The PDK used here is ASAP7 with modified .lib files: the timing, capacitance and power values were changed, while the .lef, .gds and wire RC files are unchanged. All results below are for the modified .lib, and differ from what the original PDK gives.

<file path="config.mk">
export PLATFORM = asap7
export DESIGN_NAME = i2s_receiver
export DESIGN_NICKNAME = d
export VERILOG_FILES = /design/src/rtl/i2s_pkg.sv /design/src/rtl/i2s_input_sync.sv /design/src/rtl/i2s_receiver.sv
export SDC_FILE = /design/constraint.sdc
export NUM_CORES = 1
export LEC_CHECK = 0
export BC_NLDM_LIB_FILES = /design/modified/asap7sc7p5t_AO_RVT_FF_nldm_211120.lib /design/modified/asap7sc7p5t_INVBUF_RVT_FF_nldm_220122.lib /design/modified/asap7sc7p5t_OA_RVT_FF_nldm_211120.lib /design/modified/asap7sc7p5t_SIMPLE_RVT_FF_nldm_211120.lib /design/modified/asap7sc7p5t_SEQ_RVT_FF_nldm_220123.lib
export BUFFER_PORTS_ARGS = -buffer_cell BUFx2_ASAP7_75t_R
export CAP_MARGIN = 15
export CORE_MARGIN = 3
export CORE_UTILIZATION = 25
export CORNER = BC
export CTS_CLUSTER_DIAMETER = 10
export DETAILED_ROUTE_END_ITERATION = 8
export GPL_ROUTABILITY_DRIVEN = 1
export PLACE_DENSITY_LB_ADDON = 0.12
export SYNTH_ARGS = -nofsm -noshare
export SYNTH_HDL_FRONTEND = slang
export SYNTH_HIERARCHICAL = 1
export SYNTH_MINIMUM_KEEP_SIZE = 0
export SYNTH_SLANG_ARGS = --single-unit
</file>
<file path="constraint.sdc">
# times in ps, capacitances in fF
create_clock -name clk -period 520 [get_ports clk]
set_input_delay 104 -clock clk [delete_from_list [all_inputs] [get_ports clk]]
set_output_delay 104 -clock clk [all_outputs]
set_load 2 [all_outputs]
</file>
<file path="src/rtl/i2s_pkg.sv">
// Shared I2S capture types and constants.
// Imported by the receiver top and its input synchronizer.
package i2s_pkg;

  localparam int I2S_SAMPLE_BITS = 24;
  localparam int I2S_CNT_W       = 6;
  localparam int I2S_MIN_SYNC    = 2;

  typedef logic [I2S_SAMPLE_BITS-1:0] i2s_word_t;

  typedef struct packed {
    i2s_word_t left;
    i2s_word_t right;
  } i2s_frame_t;

  typedef enum logic {
    CH_LEFT  = 1'b0,
    CH_RIGHT = 1'b1
  } i2s_ch_t;

endpackage

</file>
<file path="src/rtl/i2s_input_sync.sv">
// Brings bck/lrck/sdata into the clk domain.
// Also produces a one-cycle pulse on each synchronized bck rise.
module i2s_input_sync
  import i2s_pkg::*;
#(
  parameter int SYNC_STAGES = 2
) (
  input  logic clk,
  input  logic reset,
  input  logic bck,
  input  logic lrck,
  input  logic sdata,
  output logic bck_rise,
  output logic lrck_sync,
  output logic sdata_sync
);

  localparam int STAGES =
    (SYNC_STAGES < I2S_MIN_SYNC) ? I2S_MIN_SYNC : SYNC_STAGES;

  logic [STAGES-1:0] bck_ff;
  logic [STAGES-1:0] lrck_ff;
  logic [STAGES-1:0] sdata_ff;
  logic              bck_prev;

  always_ff @(posedge clk or posedge reset) begin
    if (reset) begin
      bck_ff   <= '0;
      lrck_ff  <= '0;
      sdata_ff <= '0;
      bck_prev <= 1'b0;
    end else begin
      bck_ff   <= {bck_ff[STAGES-2:0], bck};
      lrck_ff  <= {lrck_ff[STAGES-2:0], lrck};
      sdata_ff <= {sdata_ff[STAGES-2:0], sdata};
      bck_prev <= bck_ff[STAGES-1];
    end
  end

  assign bck_rise   = bck_ff[STAGES-1] & ~bck_prev;
  assign lrck_sync  = lrck_ff[STAGES-1];
  assign sdata_sync = sdata_ff[STAGES-1];

endmodule

</file>
<file path="src/rtl/i2s_receiver.sv">
// I2S capture stage: deserializes MSB-first L/R words
// and hands {left, right} frames out over valid/ready.
module i2s_receiver
  import i2s_pkg::*;
#(
  parameter int SAMPLE_BITS = I2S_SAMPLE_BITS,
  parameter int DATA_DELAY  = 1,
  parameter int SYNC_STAGES = 2
) (
  input  logic                     clk,
  input  logic                     reset,
  input  logic                     enable,
  input  logic                     bck,
  input  logic                     lrck,
  input  logic                     sdata,
  output logic                     samples_valid,
  input  logic                     samples_ready,
  output logic [2*SAMPLE_BITS-1:0] samples_data,
  output logic                     frame_error,
  output logic                     overflow,
  input  logic                     clear_status
);

  localparam logic [6:0] FIRST = 7'(DATA_DELAY);
  localparam logic [6:0] LAST  = 7'(DATA_DELAY + SAMPLE_BITS - 1);
  localparam logic [6:0] NBITS = 7'(SAMPLE_BITS);

  logic                   bck_rise;
  logic                   lrck_s;
  logic                   sdata_s;
  logic [I2S_CNT_W-1:0]   bit_cnt;
  logic                   lrck_prev;
  logic                   primed;
  logic                   synced;
  logic                   word_done;
  logic                   left_have;
  logic [SAMPLE_BITS-1:0] shift;
  logic [SAMPLE_BITS-1:0] left_word;

  logic                   boundary;
  logic [6:0]             cnt_eff;
  logic                   in_word;
  logic [SAMPLE_BITS-1:0] shift_nxt;
  logic                   word_last;
  logic                   frame_ready;
  logic                   err_set;
  logic                   ovf_set;
  i2s_ch_t                ch;

  i2s_input_sync #(
    .SYNC_STAGES(SYNC_STAGES)
  ) u_sync (
    .clk       (clk),
    .reset     (reset),
    .bck       (bck),
    .lrck      (lrck),
    .sdata     (sdata),
    .bck_rise  (bck_rise),
    .lrck_sync (lrck_s),
    .sdata_sync(sdata_s)
  );

  // primed keeps the first rise after reset/enable from
  // being mistaken for an lrck boundary.
  always_comb begin
    ch          = i2s_ch_t'(lrck_s);
    boundary    = primed && (lrck_s != lrck_prev);
    cnt_eff     = boundary ? 7'd0 : ({1'b0, bit_cnt} + 7'd1);
    in_word     = (cnt_eff - FIRST) < NBITS;
    shift_nxt   = {shift[SAMPLE_BITS-2:0], sdata_s};
    word_last   = bck_rise && enable && synced &&
                  !boundary && (cnt_eff == LAST);
    err_set     = bck_rise && enable && boundary &&
                  synced && !word_done;
    frame_ready = word_last && (ch == CH_RIGHT) && left_have;
    ovf_set     = frame_ready && samples_valid && !samples_ready;
  end

  always_ff @(posedge clk or posedge reset) begin
    if (reset) begin
      bit_cnt   <= '0;
      lrck_prev <= 1'b0;
      primed    <= 1'b0;
      synced    <= 1'b0;
      word_done <= 1'b0;
      left_have <= 1'b0;
      shift     <= '0;
      left_word <= '0;
    end else if (!enable) begin
      bit_cnt   <= '0;
      primed    <= 1'b0;
      synced    <= 1'b0;
      word_done <= 1'b0;
      left_have <= 1'b0;
      shift     <= '0;
    end else if (bck_rise) begin
      lrck_prev <= lrck_s;
      primed    <= 1'b1;
      if (boundary) begin
        bit_cnt   <= '0;
        synced    <= 1'b1;
        word_done <= 1'b0;
      end else if (bit_cnt != '1) begin
        bit_cnt <= bit_cnt + 1'b1;
      end
      if (in_word) shift <= shift_nxt;
      if (err_set) left_have <= 1'b0;
      if (word_last) begin
        word_done <= 1'b1;
        if (ch == CH_LEFT) begin
          left_word <= shift_nxt;
          left_have <= 1'b1;
        end else begin
          left_have <= 1'b0;
        end
      end
    end
  end

  always_ff @(posedge clk or posedge reset) begin
    if (reset) begin
      samples_valid <= 1'b0;
      samples_data  <= '0;
    end else if (frame_ready && (!samples_valid || samples_ready)) begin
      samples_valid <= 1'b1;
      samples_data  <= {left_word, shift_nxt};
    end else if (samples_valid && samples_ready) begin
      samples_valid <= 1'b0;
    end
  end

  // A same-cycle clear wins over a new error/overflow.
  always_ff @(posedge clk or posedge reset) begin
    if (reset) begin
      frame_error <= 1'b0;
      overflow    <= 1'b0;
    end else if (clear_status) begin
      frame_error <= 1'b0;
      overflow    <= 1'b0;
    end else begin
      if (err_set) frame_error <= 1'b1;
      if (ovf_set) overflow    <= 1'b1;
    end
  end

endmodule
</file>
<file path="asap7_excerpts/config.mk">
# Excerpt of asap7/config.mk
# A value set with ?= is a default, which the design's own settings replace.
export DONT_USE_CELLS          = *x1p*_ASAP7* *xp*_ASAP7*
export DONT_USE_CELLS          += SDF* ICG*
export IO_PLACER_H             ?= M4
export IO_PLACER_V             ?= M5
export PLACE_DENSITY ?= 0.60
export MIN_ROUTING_LAYER       ?= M2
export MIN_CLK_ROUTING_LAYER   ?= M4
export MAX_ROUTING_LAYER       ?= M7
</file>
<file path="asap7_excerpts/tech.lef">
# Excerpt of asap7/lef/asap7_tech_1x_201209.lef
LAYER M2
  TYPE ROUTING ;
  DIRECTION HORIZONTAL ;
  WIDTH 0.018 ;
  PITCH 0.045 0.036 ;
END M2
LAYER M3
  TYPE ROUTING ;
  DIRECTION VERTICAL ;
  PITCH 0.036 ;
  WIDTH 0.018 ;
END M3
LAYER M4
  TYPE ROUTING ;
  DIRECTION HORIZONTAL ;
  PITCH 0.048 ;
  WIDTH 0.024 ;
END M4
LAYER M5
  TYPE ROUTING ;
  DIRECTION VERTICAL ;
  PITCH 0.048 ;
  WIDTH 0.024 ;
END M5
LAYER M6
  TYPE ROUTING ;
  DIRECTION HORIZONTAL ;
  PITCH 0.064 ;
  WIDTH 0.032 ;
END M6
LAYER M7
  TYPE ROUTING ;
  DIRECTION VERTICAL ;
  PITCH 0.064 ;
  WIDTH 0.032 ;
  TYPE ROUTING ;
  DIRECTION VERTICAL ;
END M7
# Excerpt of asap7/lef/asap7sc7p5t_28_R_1x_220121a.lef
SITE asap7sc7p5t
  CLASS CORE ;
  SIZE 0.054 BY 0.270 ;
END asap7sc7p5t
</file>
<file path="asap7_excerpts/setRC.tcl">
# Excerpt of asap7/setRC.tcl
# kohm/um and fF/um, for estimates until the routed wires are extracted.
set_layer_rc -layer M2 -resistance 4.62311E-02 -capacitance 1.84542E-01
set_layer_rc -layer M3 -resistance 3.63251E-02 -capacitance 1.53955E-01
set_layer_rc -layer M4 -resistance 2.03083E-02 -capacitance 1.89434E-01
set_layer_rc -layer M5 -resistance 1.93005E-02 -capacitance 1.71593E-01
set_layer_rc -layer M6 -resistance 1.18619E-02 -capacitance 1.76146E-01
set_layer_rc -layer M7 -resistance 1.25311E-02 -capacitance 1.47030E-01
set_wire_rc -signal -resistance 3.23151E-02 -capacitance 1.73323E-01
set_wire_rc -clock -resistance 5.13971E-02 -capacitance 1.44549E-01
</file>
<file path="asap7_excerpts/modified/cells.lib">
/* modified .lib (not the original values) */
/* Excerpt of the modified library that the flow read. It holds, for a selection of cell families,
   the type with the most instances after synthesis of the first run. Some cells of the worst setup
   path after synthesis of the first run are included. Delay tables are given for some arcs of that
   path, cut to the rows and columns near its slews and loads. Of an arc's conditions, only those
   that set its delay on the path are kept. The other tables are samples, cut to their first index
   points. Units and nominal conditions, the same in each file, are given once. Everything else is
   left out. */
/* /design/modified/asap7sc7p5t_AO_RVT_FF_nldm_211120.lib (modified) */
library (asap7sc7p5t_AO_RVT_FF_nldm_211120) {
  delay_model : table_lookup;
  capacitive_load_unit (1,ff);
  leakage_power_unit : "1pW";
  time_unit : "1ps";
  voltage_unit : "1V";
  input_threshold_pct_fall : 50;
  input_threshold_pct_rise : 50;
  nom_voltage : 0.77;
  output_threshold_pct_fall : 50;
  output_threshold_pct_rise : 50;
  slew_lower_threshold_pct_fall : 10;
  slew_lower_threshold_pct_rise : 10;
  slew_upper_threshold_pct_fall : 90;
  slew_upper_threshold_pct_rise : 90;
  lu_table_template (delay_template_7x7_x1) {
    variable_1 : input_net_transition;
    variable_2 : total_output_net_capacitance;
  }
  power_lut_template (power_template_7x7_x1) {
    variable_1 : input_transition_time;
    variable_2 : total_output_net_capacitance;
  }
  cell (AO31x2_ASAP7_75t_R) {
    area : 0.23328;
    pin (Y) {
      direction : output;
      function : "(A1 * A2 * A3) + (B)";
      max_capacitance : 92.16;
      timing () {
        related_pin : "B";
        timing_sense : positive_unate;
        timing_type : combinational;
        when : "(A1 * A2 * !A3)";
        cell_fall (delay_template_7x7_x1) {
          index_1 ("5, 10, 20");
          index_2 ("1.44, 2.88, 5.76");
          values ( \
            "11.6191, 13.4117, 16.4651", \
            "12.803, 14.6543, 17.7663", \
            "15.1958, 16.9646, 20.0345" \
          );
        }
      }
    }
    pin (A1) {
      direction : input;
      capacitance : 1.4221;
      rise_capacitance : 1.40328;
      fall_capacitance : 1.4221;
    }
    pin (A2) {
      direction : input;
      capacitance : 1.33132;
      rise_capacitance : 1.33132;
      fall_capacitance : 1.32943;
    }
    pin (A3) {
      direction : input;
      capacitance : 1.31974;
      rise_capacitance : 1.31974;
      fall_capacitance : 1.31793;
    }
    pin (B) {
      direction : input;
      capacitance : 1.14537;
      rise_capacitance : 1.14537;
      fall_capacitance : 1.14458;
    }
  }
  cell (AOI21x1_ASAP7_75t_R) {
    area : 0.11664;
    leakage_power () {
      value : 38.7804;
    }
    pin (Y) {
      direction : output;
      function : "(!A1 * !B) + (!A2 * !B)";
      max_capacitance : 23.04;
      timing () {
        related_pin : "B";
        timing_sense : negative_unate;
        timing_type : combinational;
        when : "(A1 * !A2)";
        cell_rise (delay_template_7x7_x1) {
          index_1 ("5, 10");
          index_2 ("0.72, 1.44");
          values ( \
            "6.0594, 7.57623", \
            "7.23567, 8.77008" \
          );
        }
      }
      internal_power () {
        related_pin : "B";
        when : "(!A1 * !A2)";
        rise_power (power_template_7x7_x1) {
          index_1 ("5, 10, 20");
          index_2 ("0.36, 0.72, 1.44");
          values ( \
            "0.305312, 0.309807, 0.314479", \
            "0.300174, 0.302668, 0.307067", \
            "0.304164, 0.305056, 0.306657" \
          );
        }
      }
    }
    pin (A1) {
      direction : input;
      capacitance : 1.42576;
      rise_capacitance : 1.40677;
      fall_capacitance : 1.42576;
    }
    pin (A2) {
      direction : input;
      capacitance : 1.25324;
      rise_capacitance : 1.25217;
      fall_capacitance : 1.25324;
    }
    pin (B) {
      direction : input;
      capacitance : 1.42786;
      rise_capacitance : 1.42786;
      fall_capacitance : 1.425;
    }
  }
}
/* /design/modified/asap7sc7p5t_INVBUF_RVT_FF_nldm_220122.lib (modified) */
library (asap7sc7p5t_INVBUF_RVT_FF_nldm_211120) {
  lu_table_template (delay_template_7x7_x1) {
    variable_1 : input_net_transition;
    variable_2 : total_output_net_capacitance;
  }
  cell (BUFx2_ASAP7_75t_R) {
    area : 0.0729;
    leakage_power () {
      value : 41.7497;
    }
    pin (Y) {
      direction : output;
      function : "A";
      max_capacitance : 92.16;
    }
    pin (A) {
      direction : input;
      capacitance : 0.628976;
      rise_capacitance : 0.628976;
      fall_capacitance : 0.62861;
    }
  }
  cell (BUFx4f_ASAP7_75t_R) {
    area : 0.11664;
    pin (Y) {
      direction : output;
      function : "A";
      max_capacitance : 184.32;
      timing () {
        related_pin : "A";
        timing_sense : positive_unate;
        timing_type : combinational;
        cell_fall (delay_template_7x7_x1) {
          index_1 ("10, 20, 40");
          index_2 ("5.76, 11.52");
          values ( \
            "15.028, 18.4189", \
            "17.743, 21.1473", \
            "21.982, 25.4881" \
          );
        }
      }
    }
    pin (A) {
      direction : input;
      capacitance : 1.18805;
      rise_capacitance : 1.18805;
      fall_capacitance : 1.18744;
    }
  }
  cell (INVx1_ASAP7_75t_R) {
    area : 0.04374;
    leakage_power () {
      value : 25.7668;
    }
    pin (Y) {
      direction : output;
      function : "!A";
      max_capacitance : 46.08;
      timing () {
        related_pin : "A";
        timing_sense : negative_unate;
        timing_type : combinational;
        cell_rise (delay_template_7x7_x1) {
          index_1 ("5, 10");
          index_2 ("0.72, 1.44, 2.88");
          values ( \
            "4.63325, 6.39499, 9.84474", \
            "5.95176, 7.89517, 11.3294" \
          );
        }
      }
    }
    pin (A) {
      direction : input;
      capacitance : 0.936691;
      rise_capacitance : 0.936639;
      fall_capacitance : 0.936691;
    }
  }
}
/* /design/modified/asap7sc7p5t_OA_RVT_FF_nldm_211120.lib (modified) */
library (asap7sc7p5t_OA_RVT_FF_nldm_211120) {
  lu_table_template (delay_template_7x7_x1) {
    variable_1 : input_net_transition;
    variable_2 : total_output_net_capacitance;
  }
  power_lut_template (power_template_7x7_x1) {
    variable_1 : input_transition_time;
    variable_2 : total_output_net_capacitance;
  }
  cell (OA21x2_ASAP7_75t_R) {
    area : 0.10206;
    leakage_power () {
      value : 76.9554;
    }
    pin (Y) {
      direction : output;
      function : "(A1 * B) + (A2 * B)";
      max_capacitance : 92.16;
      timing () {
        related_pin : "A2";
        timing_sense : positive_unate;
        timing_type : combinational;
        cell_fall (delay_template_7x7_x1) {
          index_1 ("10, 20, 40");
          index_2 ("1.44, 2.88");
          values ( \
            "20.4824, 23.2085", \
            "23.8423, 26.5816", \
            "29.0957, 31.9491" \
          );
        }
      }
      internal_power () {
        related_pin : "B";
        when : "(!A1 * A2)";
        rise_power (power_template_7x7_x1) {
          index_1 ("5, 10, 20");
          index_2 ("1.44, 2.88");
          values ( \
            "0.119394, 0.124919", \
            "0.11615, 0.121308", \
            "0.113534, 0.117226" \
          );
        }
      }
    }
    pin (A1) {
      direction : input;
      capacitance : 0.840966;
      rise_capacitance : 0.829763;
      fall_capacitance : 0.840966;
    }
    pin (A2) {
      direction : input;
      capacitance : 0.881946;
      rise_capacitance : 0.881946;
      fall_capacitance : 0.881853;
    }
    pin (B) {
      direction : input;
      capacitance : 0.865397;
      rise_capacitance : 0.865397;
      fall_capacitance : 0.855783;
    }
  }
}
/* /design/modified/asap7sc7p5t_SIMPLE_RVT_FF_nldm_211120.lib (modified) */
library (asap7sc7p5t_SIMPLE_RVT_FF_nldm_250407) {
  lu_table_template (delay_template_7x7) {
    variable_1 : input_net_transition;
    variable_2 : total_output_net_capacitance;
  }
  cell (AND4x1_ASAP7_75t_R) {
    area : 0.10206;
    cell_leakage_power : 33.467;
    leakage_power () {
      value : 33.467;
    }
    pin (Y) {
      direction : output;
      function : "(A * B * C * D)";
      max_capacitance : 46.08;
      timing () {
        related_pin : "A";
        timing_sense : positive_unate;
        timing_type : combinational;
        cell_rise (delay_template_7x7) {
          index_1 ("5, 10");
          index_2 ("0.72, 1.44");
          values ( \
            "13.7047, 15.7821", \
            "14.5382, 16.6146" \
          );
        }
      }
    }
    pin (A) {
      direction : input;
      capacitance : 0.637862;
      rise_capacitance : 0.636696;
      fall_capacitance : 0.637862;
    }
    pin (B) {
      direction : input;
      capacitance : 0.595443;
      rise_capacitance : 0.595443;
      fall_capacitance : 0.585217;
    }
    pin (C) {
      direction : input;
      capacitance : 0.593748;
      rise_capacitance : 0.593748;
      fall_capacitance : 0.582613;
    }
    pin (D) {
      direction : input;
      capacitance : 0.611154;
      rise_capacitance : 0.611154;
      fall_capacitance : 0.599313;
    }
  }
  cell (NAND2x1_ASAP7_75t_R) {
    area : 0.08748;
    cell_leakage_power : 67.9112;
    leakage_power () {
      value : 67.9112;
    }
    pin (Y) {
      direction : output;
      function : "(!A) + (!B)";
      max_capacitance : 46.08;
      timing () {
        related_pin : "A";
        timing_sense : negative_unate;
        timing_type : combinational;
        cell_rise (delay_template_7x7) {
          index_1 ("5, 10");
          index_2 ("0.72, 1.44");
          values ( \
            "7.21209, 9.0742", \
            "8.7364, 10.6096" \
          );
        }
      }
    }
    pin (A) {
      direction : input;
      capacitance : 1.17609;
      rise_capacitance : 1.17609;
      fall_capacitance : 1.13939;
    }
    pin (B) {
      direction : input;
      capacitance : 1.1778;
      rise_capacitance : 1.17604;
      fall_capacitance : 1.1778;
    }
  }
  cell (NOR2x1_ASAP7_75t_R) {
    area : 0.08748;
    cell_leakage_power : 20.6428;
    leakage_power () {
      value : 20.6428;
    }
    pin (Y) {
      direction : output;
      function : "(!A * !B)";
      max_capacitance : 46.08;
      timing () {
        related_pin : "B";
        timing_sense : negative_unate;
        timing_type : combinational;
        cell_fall (delay_template_7x7) {
          index_1 ("5, 10, 20");
          index_2 ("1.44, 2.88, 5.76");
          values ( \
            "5.38747, 7.85331, 12.6513", \
            "6.44135, 8.93123, 13.7597", \
            "8.11281, 11.0833, 15.983" \
          );
        }
      }
    }
    pin (A) {
      direction : input;
      capacitance : 1.53611;
      rise_capacitance : 1.48438;
      fall_capacitance : 1.53611;
    }
    pin (B) {
      direction : input;
      capacitance : 1.55691;
      rise_capacitance : 1.55691;
      fall_capacitance : 1.55414;
    }
  }
  cell (OR3x1_ASAP7_75t_R) {
    area : 0.08748;
    cell_leakage_power : 34.9472;
    leakage_power () {
      value : 34.9472;
    }
    pin (Y) {
      direction : output;
      function : "(A) + (B) + (C)";
      max_capacitance : 46.08;
      timing () {
        related_pin : "C";
        timing_sense : positive_unate;
        timing_type : combinational;
        cell_fall (delay_template_7x7) {
          index_1 ("5, 10, 20, 40");
          index_2 ("0.72, 1.44, 2.88");
          values ( \
            "20.1431, 22.7615, 27.106", \
            "21.0451, 23.6626, 28.0059", \
            "22.7819, 25.3873, 29.7327", \
            "25.384, 28.0754, 32.5463" \
          );
        }
      }
    }
    pin (A) {
      direction : input;
      capacitance : 0.810582;
      rise_capacitance : 0.810582;
      fall_capacitance : 0.809059;
    }
    pin (B) {
      direction : input;
      capacitance : 0.760352;
      rise_capacitance : 0.74581;
      fall_capacitance : 0.760352;
    }
    pin (C) {
      direction : input;
      capacitance : 0.801372;
      rise_capacitance : 0.785122;
      fall_capacitance : 0.801372;
    }
  }
  cell (TIEHIx1_ASAP7_75t_R) {
    area : 0.04374;
    cell_leakage_power : 0.735119;
    leakage_power () {
      value : 0.735119;
    }
    pin (H) {
      direction : output;
      function : "1";
    }
  }
  cell (XNOR2x1_ASAP7_75t_R) {
    area : 0.17496;
    cell_leakage_power : 117.973;
    leakage_power () {
      value : 117.973;
    }
    pin (Y) {
      direction : output;
      function : "(A * B) + (!A * !B)";
      max_capacitance : 46.08;
      timing () {
        related_pin : "A";
        timing_sense : non_unate;
        timing_type : combinational;
        cell_rise (delay_template_7x7) {
          index_1 ("5, 10");
          index_2 ("0.72, 1.44");
          values ( \
            "9.04435, 11.461", \
            "10.9575, 13.3286" \
          );
        }
      }
    }
    pin (A) {
      direction : input;
      capacitance : 1.83253;
      rise_capacitance : 1.78387;
      fall_capacitance : 1.83253;
    }
    pin (B) {
      direction : input;
      capacitance : 1.85217;
      rise_capacitance : 1.8366;
      fall_capacitance : 1.85217;
    }
  }
}
/* /design/modified/asap7sc7p5t_SEQ_RVT_FF_nldm_220123.lib (modified) */
library (asap7sc7p5t_SEQ_RVT_FF_nldm_220123) {
  lu_table_template (delay_template_7x7) {
    variable_1 : input_net_transition;
    variable_2 : total_output_net_capacitance;
  }
  power_lut_template (passive_power_template_7x1) {
    variable_1 : input_transition_time;
  }
  cell (DFFASRHQNx1_ASAP7_75t_R) {
    area : 0.37908;
    leakage_power () {
      value : 116.309;
    }
    pin (QN) {
      direction : output;
      function : "IQN";
      max_capacitance : 46.08;
      timing () {
        related_pin : "CLK";
        timing_sense : non_unate;
        timing_type : rising_edge;
        cell_rise (delay_template_7x7) {
          index_1 ("5, 10");
          index_2 ("0.72, 1.44");
          values ( \
            "32.1412, 35.2139", \
            "33.4593, 36.5409" \
          );
        }
      }
    }
    pin (CLK) {
      direction : input;
      capacitance : 0.664161;
      rise_capacitance : 0.664161;
      fall_capacitance : 0.663905;
      internal_power () {
        when : "(!D * !RESETN * !SETN * !QN)";
        rise_power (passive_power_template_7x1) {
          index_1 ("5, 10");
          values ( \
            "0.21408, 0.210982" \
          );
        }
      }
    }
    pin (D) {
      direction : input;
      capacitance : 0.822926;
      rise_capacitance : 0.822926;
      fall_capacitance : 0.819075;
    }
    pin (RESETN) {
      direction : input;
      capacitance : 1.05984;
      rise_capacitance : 1.05984;
      fall_capacitance : 1.0564;
    }
    pin (SETN) {
      direction : input;
      capacitance : 1.53709;
      rise_capacitance : 1.53399;
      fall_capacitance : 1.53709;
    }
    ff (IQN,IQNN) {
      clear : "!SETN";
      clocked_on : "CLK";
      next_state : "!D";
      preset : "!RESETN";
    }
  }
}
</file>
The following results are with the modified .lib, not the original.
; Word level (Yosys, flattened, before mapping)
; Cells that the tools add are included.
; Widths: inputs -> output; s select.
[word_totals]
ff_bits = 116
wordCells = 89
[classes]
addsub = 3
magnitude_cmp = 1
n_eq_ne = 9
mux = 28
bitwise = 3
n_reduce_logical = 29
[op_table]
columns = cell, n
row1 = $mux 23, 3
row2 = $mux 6, 4
row3 = $mux 1, 20
row4 = $logic_and 1x1->1, 14
row5 = $reduce_and 2->1, 6
row6 = $ne 3x1->1 const B, 3
row7 = $add 6x1->7 const B, 1
row8 = $eq 7x5->1 const B, 1
row9 = $lt 7x5->1 const B, 1
row10 = $mux 7, 1
row11 = $sub 7x1->7 const B, 1
row12 = $add 6x1->6 const B, 1
row13 = $ne 2x1->1 const B, 3
row14 = $ne 6x6->1 const B, 1
row15 = $reduce_bool 2->1, 3
row16 = $logic_not 1->1, 4
row17 = $reduce_and 4->1, 1
row18 = $not 1->1, 2
row19 = $and 1x1->1, 1
row20 = $logic_or 1x1->1, 1
row21 = $ne 1x1->1, 1

; Logic depth before layout (Yosys ltp)
; Gate-level depths: netlist of the first run.
[logic_depth]
depth_word = 12
ltp_mapped = 8
ltp_nobuf = 6

; Hierarchy
; Netlist of the first run, hierarchy kept.
[by_module_without_submodules]
columns = mod, instances, cells_per_inst, area_each_um2, seq_area_each_um2
row1 = i2s_receiver, 1, 486, 75.962, 41.320
row2 = i2s_input_sync, 1, 16, 3.178, 2.654

; Least setup slack after synthesis of the first run
; No wires, ideal clock.
[synth_path]
kind = in2reg
startpoint = in samples_ready
endpoint = reg samples_data[24]
setup_time_ps = 13.0
arrival_time_ps = 211.4
required_time_ps = 507.0
path_slack_ps = 295.6
path_stages = 7
path_buffers = 2
path_cell_list = NOR2x1 OR3x1 AO31x2 BUFx3 BUFx4f OA21x2 AOI21x1
[synth_between]
elab_chain_cells = 2
[synth_lines]
columns = element, line_no
row1 = start: declaration, i2s_receiver.sv:17  ; input logic samples_ready,
row2 = $logic_or 1x1->1, i2s_receiver.sv:124  ; end else if (frame_ready && (!samples_valid || samples_ready)) begin
row3 = $logic_and 1x1->1, i2s_receiver.sv:124
row4 = end signal: assignment, i2s_receiver.sv:126  ; samples_data <= {left_word, shift_nxt};
row5 = end: declaration, i2s_receiver.sv:18  ; output logic [2*SAMPLE_BITS-1:0] samples_data,
; No other way between the ends.
; A chain may end at the register's enable or synchronous reset.

; Worst setup path after layout of the first run
[layout_path]
startpoint = reg u_sync.lrck_ff[1]
endpoint = reg samples_data[13]
[layout_between]
elab_chain_cells = 8
word_cells_on_any_way = 10
classes_between = eq/ne (2) / mux (1) / reduce/logical (7)
[layout_lines]
columns = element, line_no
row1 = start: declaration, i2s_input_sync.sv:22  ; logic [STAGES-1:0] lrck_ff;
row2 = start signal: assignment, i2s_input_sync.sv:34  ; lrck_ff <= {lrck_ff[STAGES-2:0], lrck};
row3 = $ne 1x1->1, i2s_receiver.sv:67  ; boundary = primed && (lrck_s != lrck_prev);
row4 = $logic_and 1x1->1, i2s_receiver.sv:67
row5 = $mux 7 / $logic_not 1->1 (equally long branches), "i2s_receiver.sv:68, i2s_receiver.sv:72"
row6 = $eq 7x5->1 / $logic_and 1x1->1 (equally long branches), "i2s_receiver.sv:72, i2s_receiver.sv:71"
row7 = $logic_and 1x1->1, i2s_receiver.sv:72  ; !boundary && (cnt_eff == LAST);
row8 = $logic_and 1x1->1 (*) (2 in a row), i2s_receiver.sv:75  ; frame_ready = word_last && (ch == CH_RIGHT) && left_have;
row9 = $logic_and 1x1->1 (*), i2s_receiver.sv:124
; Mark *: on every way between the ends. The rest lies on a longest branch, timed or not.

; Cells and area after synthesis of the first run, for the excerpt's cell types
[synth_cells_by_type]
columns = lib_cell, n, area_um2
row1 = DFFASRHQNx1, 116, 43.973
row2 = INVx1, 96, 4.199
row3 = AOI21x1, 54, 6.299
row4 = OA21x2, 54, 5.511
row5 = AND4x1, 28, 2.858
row6 = OR3x1, 28, 2.449
row7 = NAND2x1, 26, 2.274
row8 = BUFx2, 16, 1.166
row9 = BUFx4f, 4, 0.467
row10 = NOR2x1, 4, 0.350
row11 = TIEHIx1, 2, 0.087
row12 = AO31x2, 1, 0.233
row13 = XNOR2x1, 1, 0.175
row14 = types not in the excerpt (20), 72, 9.098
row15 = total, 502, 79.140

; Worst setup path after synthesis of the first run, arc by arc
; No wires, ideal clock.
[synth_path_start]
kind = in2reg
port_arrival_ps = 104.0
[synth_arcs]
columns = lib_cell, arc, edges, in_slew_ps, fanout, load_fF, cell_delay_ps
row1 = NOR2x1, B to Y, rise to fall, 0.0, 3, 2.23, 5.7
row2 = OR3x1, C to Y, fall to fall, 12.8, 1, 1.14, 23.1
row3 = AO31x2, B to Y, fall to fall, 11.6, 3, 2.01, 13.9
row4 = BUFx3, A to Y, fall to fall, 6.8, 10, 8.79, 17.6
row5 = BUFx4f, A to Y, fall to fall, 15.8, 10, 8.82, 18.4
row6 = OA21x2, A2 to Y, fall to fall, 13.0, 1, 1.42, 21.4
row7 = AOI21x1, B to Y, fall to rise, 9.1, 1, 0.82, 7.2
[synth_path_end]
arrival_time_ps = 211.4
required_time_ps = 507.0
path_slack_ps = 295.6

The following results are with the modified .lib, not the original.
==> out/metrics.csv, run 1 <==
stage;metric;value;unit
status;status;finished clean;
clock_tree;hold buffers post-CTS;0;
synthesis;Unique masters post-synth;33;
floorplanning;DIE HEIGHT;23.8;um
critical_path;WS Path Type;register to register;
timing;Final Setup Violations;0;
place;HPWL Detailed;1220;um
clock_tree;Clock Tree Buf Depth;2;
floorplanning;# IOs;59;
critical_path;CP max stage delay;66;ps
global_route;pin count of the biggest net entering global routing;49;
timing;Sum Neg Setup Slack;0;ps
cells_and_area;Inserted Diodes;0;
power_and_ir_drop;Gate power share;8.3;%
cells_and_area;area grow syn2layout;18.5;%
cells_and_area;footprint of the multi-input gates;26.5;um2
clock_tree;CTS root buffer;BUFx4;
global_route;number of global-route vias before repair;4743;
timing;maximum clock rate;2870;MHz
place;GP Congestion;0.517;
power_and_ir_drop;Pint;0.000346;W
critical_path;crit end category;register;
clock_tree;Clock Latency Late Sink;62;ps
synthesis;post-synthesis compound-gate area fraction;19.7;%
drt;M2 wire length;737;um
floorplanning;row cnt;65;
critical_path;WP buf/inv;2;
drt;M4 wire length;155;um
drt;via total after detailed routing;4976;
drt;routed wl M3;838;um
cells_and_area;share of post-route cells with drive strength above 1;27.4;%
floorplanning;Die X;23.8;um
timing;final clock skew;9.99;ps
global_route;global-route wire length before repair;2760;um
timing;Final Hold Fails;0;
drt;post-route ant nets;0;
synthesis;register bit count reported by yosys;116;
timing;unrepaired setup endpoints after global routing;no;
synthesis;xor/xnor cell area share of the yosys netlist;0.424;%
critical_path;crit path cell chain;INVx1 -> XOR2x2 -> OR5x1 -> NAND3x1 -> BUFx3 -> AND5x2 -> OA21x2;
critical_path;CP Launch Type;register;
timing;Slew @ Worst Pin;190;ps
floorplanning;CORE AREA;312;um2
critical_path;Req. time, crit path;566;ps
drt;WL final;1770;um
clock_tree;CTS Buf Count;17;
critical_path;crit-path max FO;48;
timing;shortest period the worst path allows;349;ps
drt;initial DRC count;128;
critical_path;Top Family by Delay on Critical Path;simple AND/OR/NAND/NOR gates;
timing;Final Slew Violations;0;
synthesis;largest family of logic cells by synthesized area;compound AO/OA/AOI/OAI gates;
power_and_ir_drop;Seq pwr share;28.3;%
critical_path;Worst EP arrival;395;ps
cells_and_area;final core occ;30.1;%
timing;Slew HR;40.5;%
timing;period utilisation layout;67.1;%
power_and_ir_drop;overall power;0.000592;W
flow_run;max cap viols;0;
floorplanning;Initial Util;25.4;%
clock_tree;CTS tree;built;
cells_and_area;Reg area;44.0;um2
power_and_ir_drop;VDD IR max;2210;uV
global_route;GRT Total Usage;3.85;%
clock_tree;post_cts resized;0;
clock_tree;Clock Sinks;116;
place;number of port buffers;58;
power_and_ir_drop;Clk pwr share;63.4;%
synthesis;Ys Warns;33;
drt;Pre-antenna DRT Iters;4;
synthesis;Gate Count Post-Synth;502;
power_and_ir_drop;PD cells;6320;mW/mm2
floorplanning;Die ar.;566;um2
power_and_ir_drop;fraction of power spent switching nets;41.5;%
cells_and_area;fillers;1505;
worst_hold_path;hold crit path type;register to register;
global_route;total gr overflow;0;
clock_tree;setup bufs post-CTS;0;
critical_path;slowest CP cell;AND5x2;
synthesis;Synth Cell Area;79.1;um2
clock_tree;CTS H-tree depth;4;
cells_and_area;number of nets in the layout;670;
drt;Vias/cell;6.18;
power_and_ir_drop;P_leak;29.1;nW
clock_tree;CTS clock-pin slew for the worst setup and hold paths;12;ps
timing;Hold WS;25.5;ps
drt;DR DRC count;0;
synthesis;adder-cell area share of the yosys netlist;0;%
synthesis;Mean Syn Cell Area;0.158;um2
synthesis;register area share after synthesis;55.6;%
power_and_ir_drop;Psw;0.000246;W
synthesis;post-synthesis simple-gate area fraction;13.3;%
drt;WL per Instance;2.20;um
## per-stage QoR
| stage | worst slack (ps) | cells | area, um2 |
|---|---|---|---|
| floorplan | 171 | 616 | 84.1 |
| global placement | 158 | 770 | 88.2 |
| detailed placement | 159 | 773 | 89.1 |
| CTS | 193 | 805 | 93.7 |
| global route | 166 | 805 | 93.7 |
| finish | 171 | 805 | 93.7 |
## kinds of logic after synthesis
group                     after synthesis
other                                   2
DFF                                   116
and+or+nand+nor                       106
AOI/OAI and AO/OA                     141
xor gates and xnor gates                2
buffers and inverters                 135
## metal layers
layer  GRT usage, %  vias to the layer above  share of wire, %
M1                -                     1864                 -
M2             8.58                     2901                42
M3             7.23                      174                47
M4             2.10                       37               8.8
M5            0.908                        0               2.0
M6                0                        0                 0
M7                0                        -                 0
## cells in the final DEF, fill, tap and decap left out, types with 6 or more instances in the layout
master / count
OR3x1: 28
AO21x1: 6
INVx4: 9
DFFASRHQNx1: 116
OA211x2: 23
NAND2x1: 26
INVx1: 95
BUFx10: 16
AOI21x1: 54
OA21x2: 54
BUFx2: 58
AND4x1: 28
TIEHIx1: 116
## worst reg2reg max path, stage by stage, from the launching register on
cell and delay (ps):
DFFASRHQNx1 35, INVx1 18, XOR2x2 39, OR5x1 43
NAND3x1 16, BUFx3 28, AND5x2 78, OA21x2 76
## power by group through the flow
stage / Combinational, W / Sequential, W / Clock, W
2_1_floorplan: 0.0000430 / 0.000171 / 0
3_3_place_gp: 0.0000474 / 0.000171 / 0
3_5_place_dp: 0.0000493 / 0.000171 / 0
4_1_cts: 0.0000494 / 0.000168 / 0.000382
5_1_grt: 0.0000526 / 0.000168 / 0.000395
6_report: 0.0000493 / 0.000167 / 0.000376
## Yosys cell counts, drive strengths merged
| cell | instances | area [um2] |
|---|---|---|
| NOR2 | 4 | 0.350 |
| OA21 | 54 | 5.51 |
| NAND3 | 3 | 0.612 |
| AO32 | 2 | 0.233 |
| AND4 | 28 | 2.86 |
| NOR3 | 1 | 0.160 |
| AND3 | 2 | 0.175 |
| OAI21 | 1 | 0.117 |
| AND2 | 3 | 0.321 |
| XOR2 | 1 | 0.160 |
| BUF | 38 | 4.32 |
| OA211 | 23 | 2.68 |
| AOI21 | 54 | 6.30 |
| OR5 | 1 | 0.117 |
| OR3 | 28 | 2.45 |
| OR2 | 2 | 0.175 |
| INV | 97 | 4.27 |
| OR4 | 3 | 0.306 |
| AO31 | 1 | 0.233 |
| NAND2 | 26 | 2.27 |
| DFFASRHQN | 116 | 44.0 |
| AND5 | 5 | 0.758 |
| XNOR2 | 1 | 0.175 |
| AO21 | 6 | 0.525 |
| TIEHI | 2 | 0.0875 |
## flip-flops by register name, summed over array words and instances (netlist names), 2 cells and up
name and flops:
bit_cnt 6, u_sync/lrck_ff 2, u_sync/sdata_ff 2, samples_data 48
shift 23, left_word 24, u_sync/bck_ff 2
## worst paths after layout
check                                          end  cells after the start  slack, ps               start
worst max-delay path              samples_data[13]                      7        171   u_sync/lrck_ff[1]
max in group asynchronous         samples_data[36]                      3        371               reset
min in group asynchronous        u_sync/lrck_ff[0]                      2         56               reset
worst max register to register    samples_data[13]                      7        171   u_sync/lrck_ff[1]
worst min-delay path            u_sync/sdata_ff[1]                      1         26  u_sync/sdata_ff[0]
worst min register to register  u_sync/sdata_ff[1]                      1         26  u_sync/sdata_ff[0]
## cell type report
cell class                      count  share of cell area [%]
Tie cell                          116                    5.41
Sequential cell                   116                    46.9
Inverter                           97                    4.59
Timing Repair Buffer               65                    5.79
Clock inverter                     14                    1.26
Multi-Input combinational cell    249                    28.3
Tap cell                          130                    4.04
Clock buffer                       18                    3.75
Note: power is estimated with default switching activity, not from simulation.
==> run 2, diff against run 1 <==
--- a/config.mk
+++ b/config.mk
@@ -5,6 +5,7 @@
 export SDC_FILE = /design/constraint.sdc
 export NUM_CORES = 1
 export LEC_CHECK = 0
+export ABC_AREA = 1
 export BC_NLDM_LIB_FILES = /design/modified/asap7sc7p5t_AO_RVT_FF_nldm_211120.lib /design/modified/asap7sc7p5t_INVBUF_RVT_FF_nldm_220122.lib /design/modified/asap7sc7p5t_OA_RVT_FF_nldm_211120.lib /design/modified/asap7sc7p5t_SIMPLE_RVT_FF_nldm_211120.lib /design/modified/asap7sc7p5t_SEQ_RVT_FF_nldm_220123.lib
 export BUFFER_PORTS_ARGS = -buffer_cell BUFx2_ASAP7_75t_R
 export CAP_MARGIN = 15
==> constraint.sdc (replaced) <==
# times in ps, capacitances in fF
create_clock -name clk -period 360 [get_ports clk]
set_input_delay 72 -clock clk [delete_from_list [all_inputs] [get_ports clk]]
set_output_delay 72 -clock clk [all_outputs]
set_load 2 [all_outputs]
The following results are with the modified .lib, not the original.
==> out/metrics.csv, run 2 <==
stage;metric;value;unit;change
power_and_ir_drop;Seq pwr share;27.9;%;-0.4 points
clock_tree;CTS clock-pin slew for the worst setup and hold paths;11;ps;about the same
timing;Slew @ Worst Pin;171;ps;-19.9 ps
place;GP Congestion;0.506;;-2.2%
cells_and_area;commonest non-fill, non-tap cells in the layout;119 x INVx1, 116 x DFFASRHQNx1, 116 x TIEHIx1;;
synthesis;count leader, synth;INVx1;;
synthesis;register area share after synthesis;52.8;%;-2.7 points
clock_tree;Clock Sinks;116;;unchanged
drt;M4 wire length;124;um;-20%
critical_path;reg2reg setup slack;109;ps;-62 ps
synthesis;share of the synthesized area in the top cell type;52.8;%;-2.7 points
timing;Final Setup Violations;0;;unchanged
drt;via total after detailed routing;5190;;+4.3%
critical_path;crit end category;register;;
power_and_ir_drop;Psw;0.000307;W;+25%
cells_and_area;largest registers;samples_data: 48 flops, left_word: 24 flops, shift: 23 flops;;
clock_tree;post_cts resized;0;;unchanged
cells_and_area;Inserted Diodes;0;;unchanged
critical_path;CP max stage delay;46;ps;-20 ps
synthesis;Synth area leader;DFFASRHQNx1;;
cells_and_area;largest reg by FF count;samples_data;;
critical_path;CP most frequent cell;NOR2x1;;
floorplanning;Initial Util;25.7;%;+0.28 points
cells_and_area;final core occ;30.5;%;+0.41 points
floorplanning;# IOs;59;;unchanged
clock_tree;CTS H-tree depth;4;;unchanged
drt;DR DRC count;0;;unchanged
synthesis;Mean Syn Cell Area;0.144;um2;-8.4%
floorplanning;Die ar.;588;um2;+3.8%
drt;M2 wire length;779;um;+5.7%
flow_run;max cap viols;0;;unchanged
critical_path;CP Launch Type;register;;
cells_and_area;share of post-route cells with drive strength above 1;15.8;%;-12 points
cells_and_area;commonest non-fill, non-tap cell in the layout;INVx1;;
cells_and_area;max reg flops;48;;unchanged
timing;Final Hold Fails;0;;unchanged
drt;Pre-antenna DRT Iters;4;;unchanged
floorplanning;DIE HEIGHT;24.2;um;+1.9%
power_and_ir_drop;Gate power share;8.7;%;+0.4 points
cells_and_area;area grow syn2layout;18.8;%;
power_and_ir_drop;P_leak;34.4;nW;+18%
drt;Vias/cell;5.86;;-5.2%
timing;maximum clock rate;3990;MHz;+39%
synthesis;Ys Warns;33;;unchanged
timing;final clock skew;4.56;ps;-5.43 ps
place;DP Area;94.2;um2;+5.8%
cells_and_area;footprint of the multi-input gates;30.2;um2;+14%
drt;post-route ant nets;0;;unchanged
power_and_ir_drop;Clk pwr share;63.4;%;about the same
timing;Slew HR;46.7;%;+6.2 points
clock_tree;setup bufs post-CTS;0;;unchanged
drt;routed wl M3;834;um;-0.48%
drt;initial DRC count;67;;-48%
floorplanning;CORE AREA;324;um2;+4.0%
critical_path;Req. time, crit path;403;ps;-163 ps
synthesis;list of most frequent post-synthesis cells;121 x INVx1, 116 x DFFASRHQNx1, 108 x AO21x1;;
critical_path;r2r endpoint;samples_data[45];;
critical_path;crit-path max FO;27;;-44%
global_route;number of global-route vias before repair;4926;;+3.9%
global_route;GRT Total Usage;3.70;%;-0.15 points
floorplanning;row cnt;66;;+1.5%
critical_path;worst r2r path cells;10;;+3
worst_hold_path;Hold Path Sink;u_sync/lrck_ff[0];;
synthesis;Gate Count Post-Synth;576;;+15%
synthesis;Unique masters post-synth;25;;-24%
power_and_ir_drop;fraction of power spent switching nets;36.8;%;-4.7 points
drt;WL final;1780;um;+0.57%
critical_path;slowest CP cell;AND4x2;;
power_and_ir_drop;Pint;0.000528;W;+52%
clock_tree;CTS tree;built;;
synthesis;post-synthesis compound-gate area fraction;12.5;%;-7.2 points
critical_path;crit path cell chain;INVx1 -> NOR2x1 -> INVx1 -> AOI21x1 -> NOR2x1 -> NOR2x1 -> AND4x2 -> BUFx3 -> NAND3x1 -> NAND2x1;;
drt;WL per Instance;2.01;um;-8.6%
synthesis;largest cells by area after synthesis;DFFASRHQNx1 53%, AO21x1 11%, NAND3x1 9.3%;;
place;number of port buffers;58;;unchanged
place;HPWL Detailed;1200;um;-1.5%
cells_and_area;number of nets in the layout;751;;+12%
clock_tree;Clock Latency Late Sink;58;ps;-4 ps
timing;Sum Neg Setup Slack;0;ps;unchanged
synthesis;xor/xnor cell area share of the yosys netlist;0.385;%;-0.038 points
power_and_ir_drop;VDD IR max;3230;uV;+46%
clock_tree;CTS root buffer;BUFx4;;
worst_hold_path;Hold Path Origin;lrck;;
critical_path;WS Path Type;register to register;;
synthesis;largest family of logic cells by synthesized area;simple AND/OR/NAND/NOR gates;;
clock_tree;Clock Tree Buf Depth;2;;unchanged
synthesis;Synth Cell Area;83.2;um2;+5.1%
floorplanning;Die X;24.2;um;+1.9%
global_route;total gr overflow;0;;unchanged
synthesis;post-synthesis simple-gate area fraction;23.4;%;+10 points
synthesis;top_reg_cell synth;DFFASRHQNx1;;
clock_tree;CTS Buf Count;17;;unchanged
timing;unrepaired setup endpoints after global routing;no;;
global_route;global-route wire length before repair;2750;um;-0.36%
cells_and_area;fillers;1602;;+6.4%
timing;shortest period the worst path allows;251;ps;-98.0 ps
power_and_ir_drop;PD cells;8450;mW/mm2;+34%
critical_path;Worst EP arrival;294;ps;-101 ps
clock_tree;hold buffers post-CTS;0;;unchanged
synthesis;adder-cell area share of the yosys netlist;0;%;unchanged
synthesis;Async SR Flop Fraction;100;%;unchanged
critical_path;reg-to-reg startpoint;u_sync/lrck_ff[1];;
cells_and_area;final instance area;98.8;um2;+5.4%
status;status;finished clean;;
worst_hold_path;cell depth of the worst hold path;1;;unchanged
cells_and_area;final non-filler cell total;886;;+10%
global_route;pin count of the biggest net entering global routing;51;;+4.1%
worst_hold_path;hold crit path type;primary input to register;;
place;DP Cell Count;856;;+11%
synthesis;register bit count reported by yosys;116;;unchanged
cells_and_area;Reg area;44.0;um2;unchanged
timing;Final Slew Violations;0;;unchanged
timing;period utilisation layout;69.7;%;+2.6 points
==> run 2: cell count changes after synthesis, sizes merged, moves of 5 or more <==
cell,change
OA21,-53
OA211,-23
AND5,-5
NOR2,+12
INV,+28
NAND2,+28
AOI21,-50
OR3,-28
NAND3,+45
AND3,+50
AO21,+102
AND4,-25
==> run 2: how the worst max path moves through the flow <==
stage	from	end	slack [ps]
floorplan	reset	bit_cnt[0]	43
global route	u_sync/lrck_ff[1]	samples_data[45]	97
detailed placement	enable	samples_data[45]	103
CTS	u_sync/lrck_ff[1]	shift[14]	107
global placement	enable	samples_data[26]	105
finish	u_sync/lrck_ff[1]	samples_data[45]	109
==> run 2: cell families (layout without fill, tap and decap cells) <==
logic type                after synthesis  after routing
other                                   2            116
and+or+nand+nor                       180            180
xor gates and xnor gates                2              2
buffers and inverters                 160            224
AOI/OAI and AO/OA                     116            116
DFF                                   116            116
==> run 2: power groups by stage <==
stage / Sequential (W) / Combinational (W) / Clock, W
final: 0.000233 / 0.0000729 / 0.000529
after global routing: 0.000233 / 0.0000781 / 0.000556
after CTS: 0.000233 / 0.0000737 / 0.000539
after detailed placement: 0.000238 / 0.0000736 / 0
after global placement: 0.000237 / 0.0000730 / 0
after floorplan: 0.000239 / 0.0000642 / 0
==> run 2: worst max-delay path, delay by kind of cell, from the launching register on <==
kind,cells,cell delay [ps]
DFF,1,35
buffers and inverters,3,60
and+or+nand+nor,6,99
AOI/OAI and AO/OA,1,21
==> run 2: area by class of cell <==
type / instances / share of cell area [%]
inverter: 125 / 5.67
tie: 116 / 5.13
sequential: 116 / 44.5
multi-input combinational: 298 / 30.6
timing repair buffer: 69 / 5.55
tap: 132 / 3.89
clock buffer: 25 / 4.37
clock inverter: 5 / 0.325
==> run 2: per-stage QoR <==
stage | total power, W | hold slack [ps] | worst slack, ps
after floorplan | 0.000303 | 28.2 | 43.0
after global placement | 0.000310 | 28.5 | 105
after detailed placement | 0.000311 | 28.6 | 103
after CTS | 0.000846 | 10.4 | 107
after global routing | 0.000867 | 9.33 | 97.5
final | 0.000835 | 13.7 | 109
==> run 2: routing by layer <==
| layer | global-route usage, % | vias to the layer above | part of all wire [%] |
|---|---|---|---|
| M1 | - | 2017 | - |
| M2 | 8.40 | 2968 | 44 |
| M3 | 7.00 | 164 | 47 |
| M4 | 1.73 | 41 | 7.0 |
| M5 | 0.909 | 0 | 2.2 |
| M6 | 0 | 0 | 0 |
| M7 | 0 | - | 0 |
==> run 3, diff against run 2 <==
==> constraint.sdc (replaced) <==
# times in ps, capacitances in fF
create_clock -name clk -period 230 [get_ports clk]
set_input_delay 46 -clock clk [delete_from_list [all_inputs] [get_ports clk]]
set_output_delay 46 -clock clk [all_outputs]
set_load 2 [all_outputs]
The following results are with the modified .lib, not the original.
==> out/metrics.csv, run 3 (synthesis results as in run 2) <==
stage;metric;value;unit;change
clock_tree;CTS clock-pin slew for the worst setup and hold paths;12;ps;about the same
timing;Slew HR;66.3;%;+20 points
floorplanning;row cnt;66;;unchanged
timing;Final Setup Violations;0;;unchanged
critical_path;WS Path Type;register to register;;
floorplanning;Initial Util;25.7;%;unchanged
global_route;pin count of the biggest net entering global routing;37;;-27%
timing;period utilisation layout;94.1;%;+24 points
cells_and_area;commonest non-fill, non-tap cells in the layout;119 x INVx1, 116 x DFFASRHQNx1, 116 x TIEHIx1;;
floorplanning;# IOs;59;;unchanged
drt;Pre-antenna DRT Iters;3;;-1
place;DP Area;95.1;um2;+1.0%
status;status;finished clean;;
timing;unrepaired setup endpoints after global routing;no;;
floorplanning;CORE AREA;324;um2;unchanged
critical_path;worst r2r path cells;10;;unchanged
critical_path;Req. time, crit path;274;ps;-130 ps
floorplanning;Die X;24.2;um;unchanged
drt;via total after detailed routing;5281;;+1.8%
cells_and_area;largest reg by FF count;samples_data;;
clock_tree;Clock Sinks;116;;unchanged
clock_tree;Clock Tree Buf Depth;2;;unchanged
power_and_ir_drop;P_leak;35.2;nW;+2.4%
timing;shortest period the worst path allows;217;ps;-34.2 ps
cells_and_area;largest registers;samples_data: 48 flops, left_word: 24 flops, shift: 23 flops;;
drt;WL final;1810;um;+2.0%
place;GP Congestion;0.512;;+1.2%
critical_path;CP Launch Type;register;;
flow_run;max cap viols;0;;unchanged
floorplanning;Die ar.;588;um2;unchanged
timing;Final Hold Fails;0;;unchanged
worst_hold_path;hold crit path type;primary input to asynchronous set/reset pin;;
global_route;total gr overflow;0;;unchanged
drt;WL per Instance;2.01;um;about the same
clock_tree;CTS root buffer;BUFx4;;
cells_and_area;area grow syn2layout;20.5;%;
clock_tree;CTS H-tree depth;4;;unchanged
clock_tree;CTS Buf Count;17;;unchanged
cells_and_area;number of nets in the layout;767;;+2.1%
cells_and_area;final instance area;100;um2;+1.4%
floorplanning;DIE HEIGHT;24.2;um;unchanged
cells_and_area;max reg flops;48;;unchanged
critical_path;reg-to-reg startpoint;u_sync/lrck_ff[1];;
critical_path;crit-path max FO;19;;-30%
global_route;global-route wire length before repair;2840;um;+3.3%
cells_and_area;commonest non-fill, non-tap cell in the layout;INVx1;;
clock_tree;CTS tree;built;;
clock_tree;Clock Latency Late Sink;58;ps;about the same
global_route;GRT Total Usage;3.79;%;+0.097 points
place;number of port buffers;58;;unchanged
cells_and_area;Inserted Diodes;0;;unchanged
clock_tree;post_cts resized;0;;unchanged
global_route;number of global-route vias before repair;4896;;-0.61%
timing;final clock skew;5.32;ps;+0.766 ps
critical_path;reg2reg setup slack;13;ps;-96 ps
place;DP Cell Count;865;;+1.1%
critical_path;r2r endpoint;samples_data[0];;
drt;DR DRC count;0;;unchanged
place;HPWL Detailed;1260;um;+4.4%
critical_path;crit end category;register;;
timing;Slew @ Worst Pin;108;ps;-62.7 ps
cells_and_area;share of post-route cells with drive strength above 1;17.7;%;+2.0 points
critical_path;Worst EP arrival;260;ps;-34 ps
cells_and_area;final non-filler cell total;904;;+2.0%
timing;Sum Neg Setup Slack;0;ps;unchanged
drt;Vias/cell;5.84;;-0.27%
timing;maximum clock rate;4620;MHz;+16%
power_and_ir_drop;VDD IR max;4560;uV;+41%
timing;Final Slew Violations;0;;unchanged
drt;initial DRC count;152;;+130%
power_and_ir_drop;PD cells;13000;mW/mm2;+54%
drt;post-route ant nets;0;;unchanged
## run 3: cell types whose count changed in the layout (fill, tap and decap cells not counted)
| cell | before | now |
|---|---|---|
| INVx2 | 6 | 10 |
| BUFx3 | 6 | 12 |
| BUFx2 | 58 | 65 |
| INVx4 | 0 | 1 |
| BUFx6f | 8 | 10 |
| BUFx4 | 6 | 3 |
| INVx3 | 5 | 6 |
## run 3: metal layers
metal	track usage [%]	routed length, um	vias to the layer above
M1	-	-	2051
M2	9.22	819	3030
M3	6.95	844	158
M4	1.54	113	42
M5	0.808	35	0
M6	0	0	0
M7	0	0	-
## run 3: area by class of cell
class	instances	area [um2]
clock buffers	21	3.86
clock inverters	11	0.714
fillers	1571	224
inverters	125	5.60
multi-input cells	298	30.2
flip-flops and latches	116	44.0
well taps	132	3.85
tie cells	116	5.07
repair buffers	85	6.95
## run 3: worst max-delay path by stage
stage,start,endpoint,slack [ps],depth (start not counted)
5_1_grt,u_sync/lrck_ff[1],samples_data[1],6,10
3_5_place_dp,u_sync/lrck_ff[1],samples_data[0],22,10
4_1_cts,u_sync/lrck_ff[1],samples_data[8],17,10
2_1_floorplan,bit_cnt[1],samples_data[0],41,9
3_3_place_gp,u_sync/lrck_ff[1],overflow,26,10
6_report,u_sync/lrck_ff[1],samples_data[0],13,10
## run 3: power breakdown
group / internal (W) / switching, W
clock: 0.000420 / 0.000400
sequential: 0.000348 / 0.0000162
combinational: 0.0000262 / 0.0000918
## run 3: timing repair
item,CTS,global route
setup buffers,0,0
endpoints found under the hold margin,5,0
hold buffers,7,0
## run 3: worst max-delay path: stages, from the launching register on
cell,delay [ps]
DFFASRHQNx1,35
INVx1,15
NOR2x1,8
INVx1,7
AOI21x1,21
NOR2x1,13
NOR2x1,8
AND4x2,36
BUFx6f,25
NAND3x1,11
NAND2x1,11
## run 3: metrics by stage
step	setup slack [ps]	total power (W)	util, %	hold slack, ps
6_report	13.5	0.00130	30.9	3.65
5_1_grt	6.42	0.00135	30.9	2.01
3_5_place_dp	21.7	0.000488	29.3	28.5
2_1_floorplan	41.0	0.000473	-	28.2
4_1_cts	17.0	0.00132	30.9	1.20
3_3_place_gp	25.8	0.000488	29.3	28.6
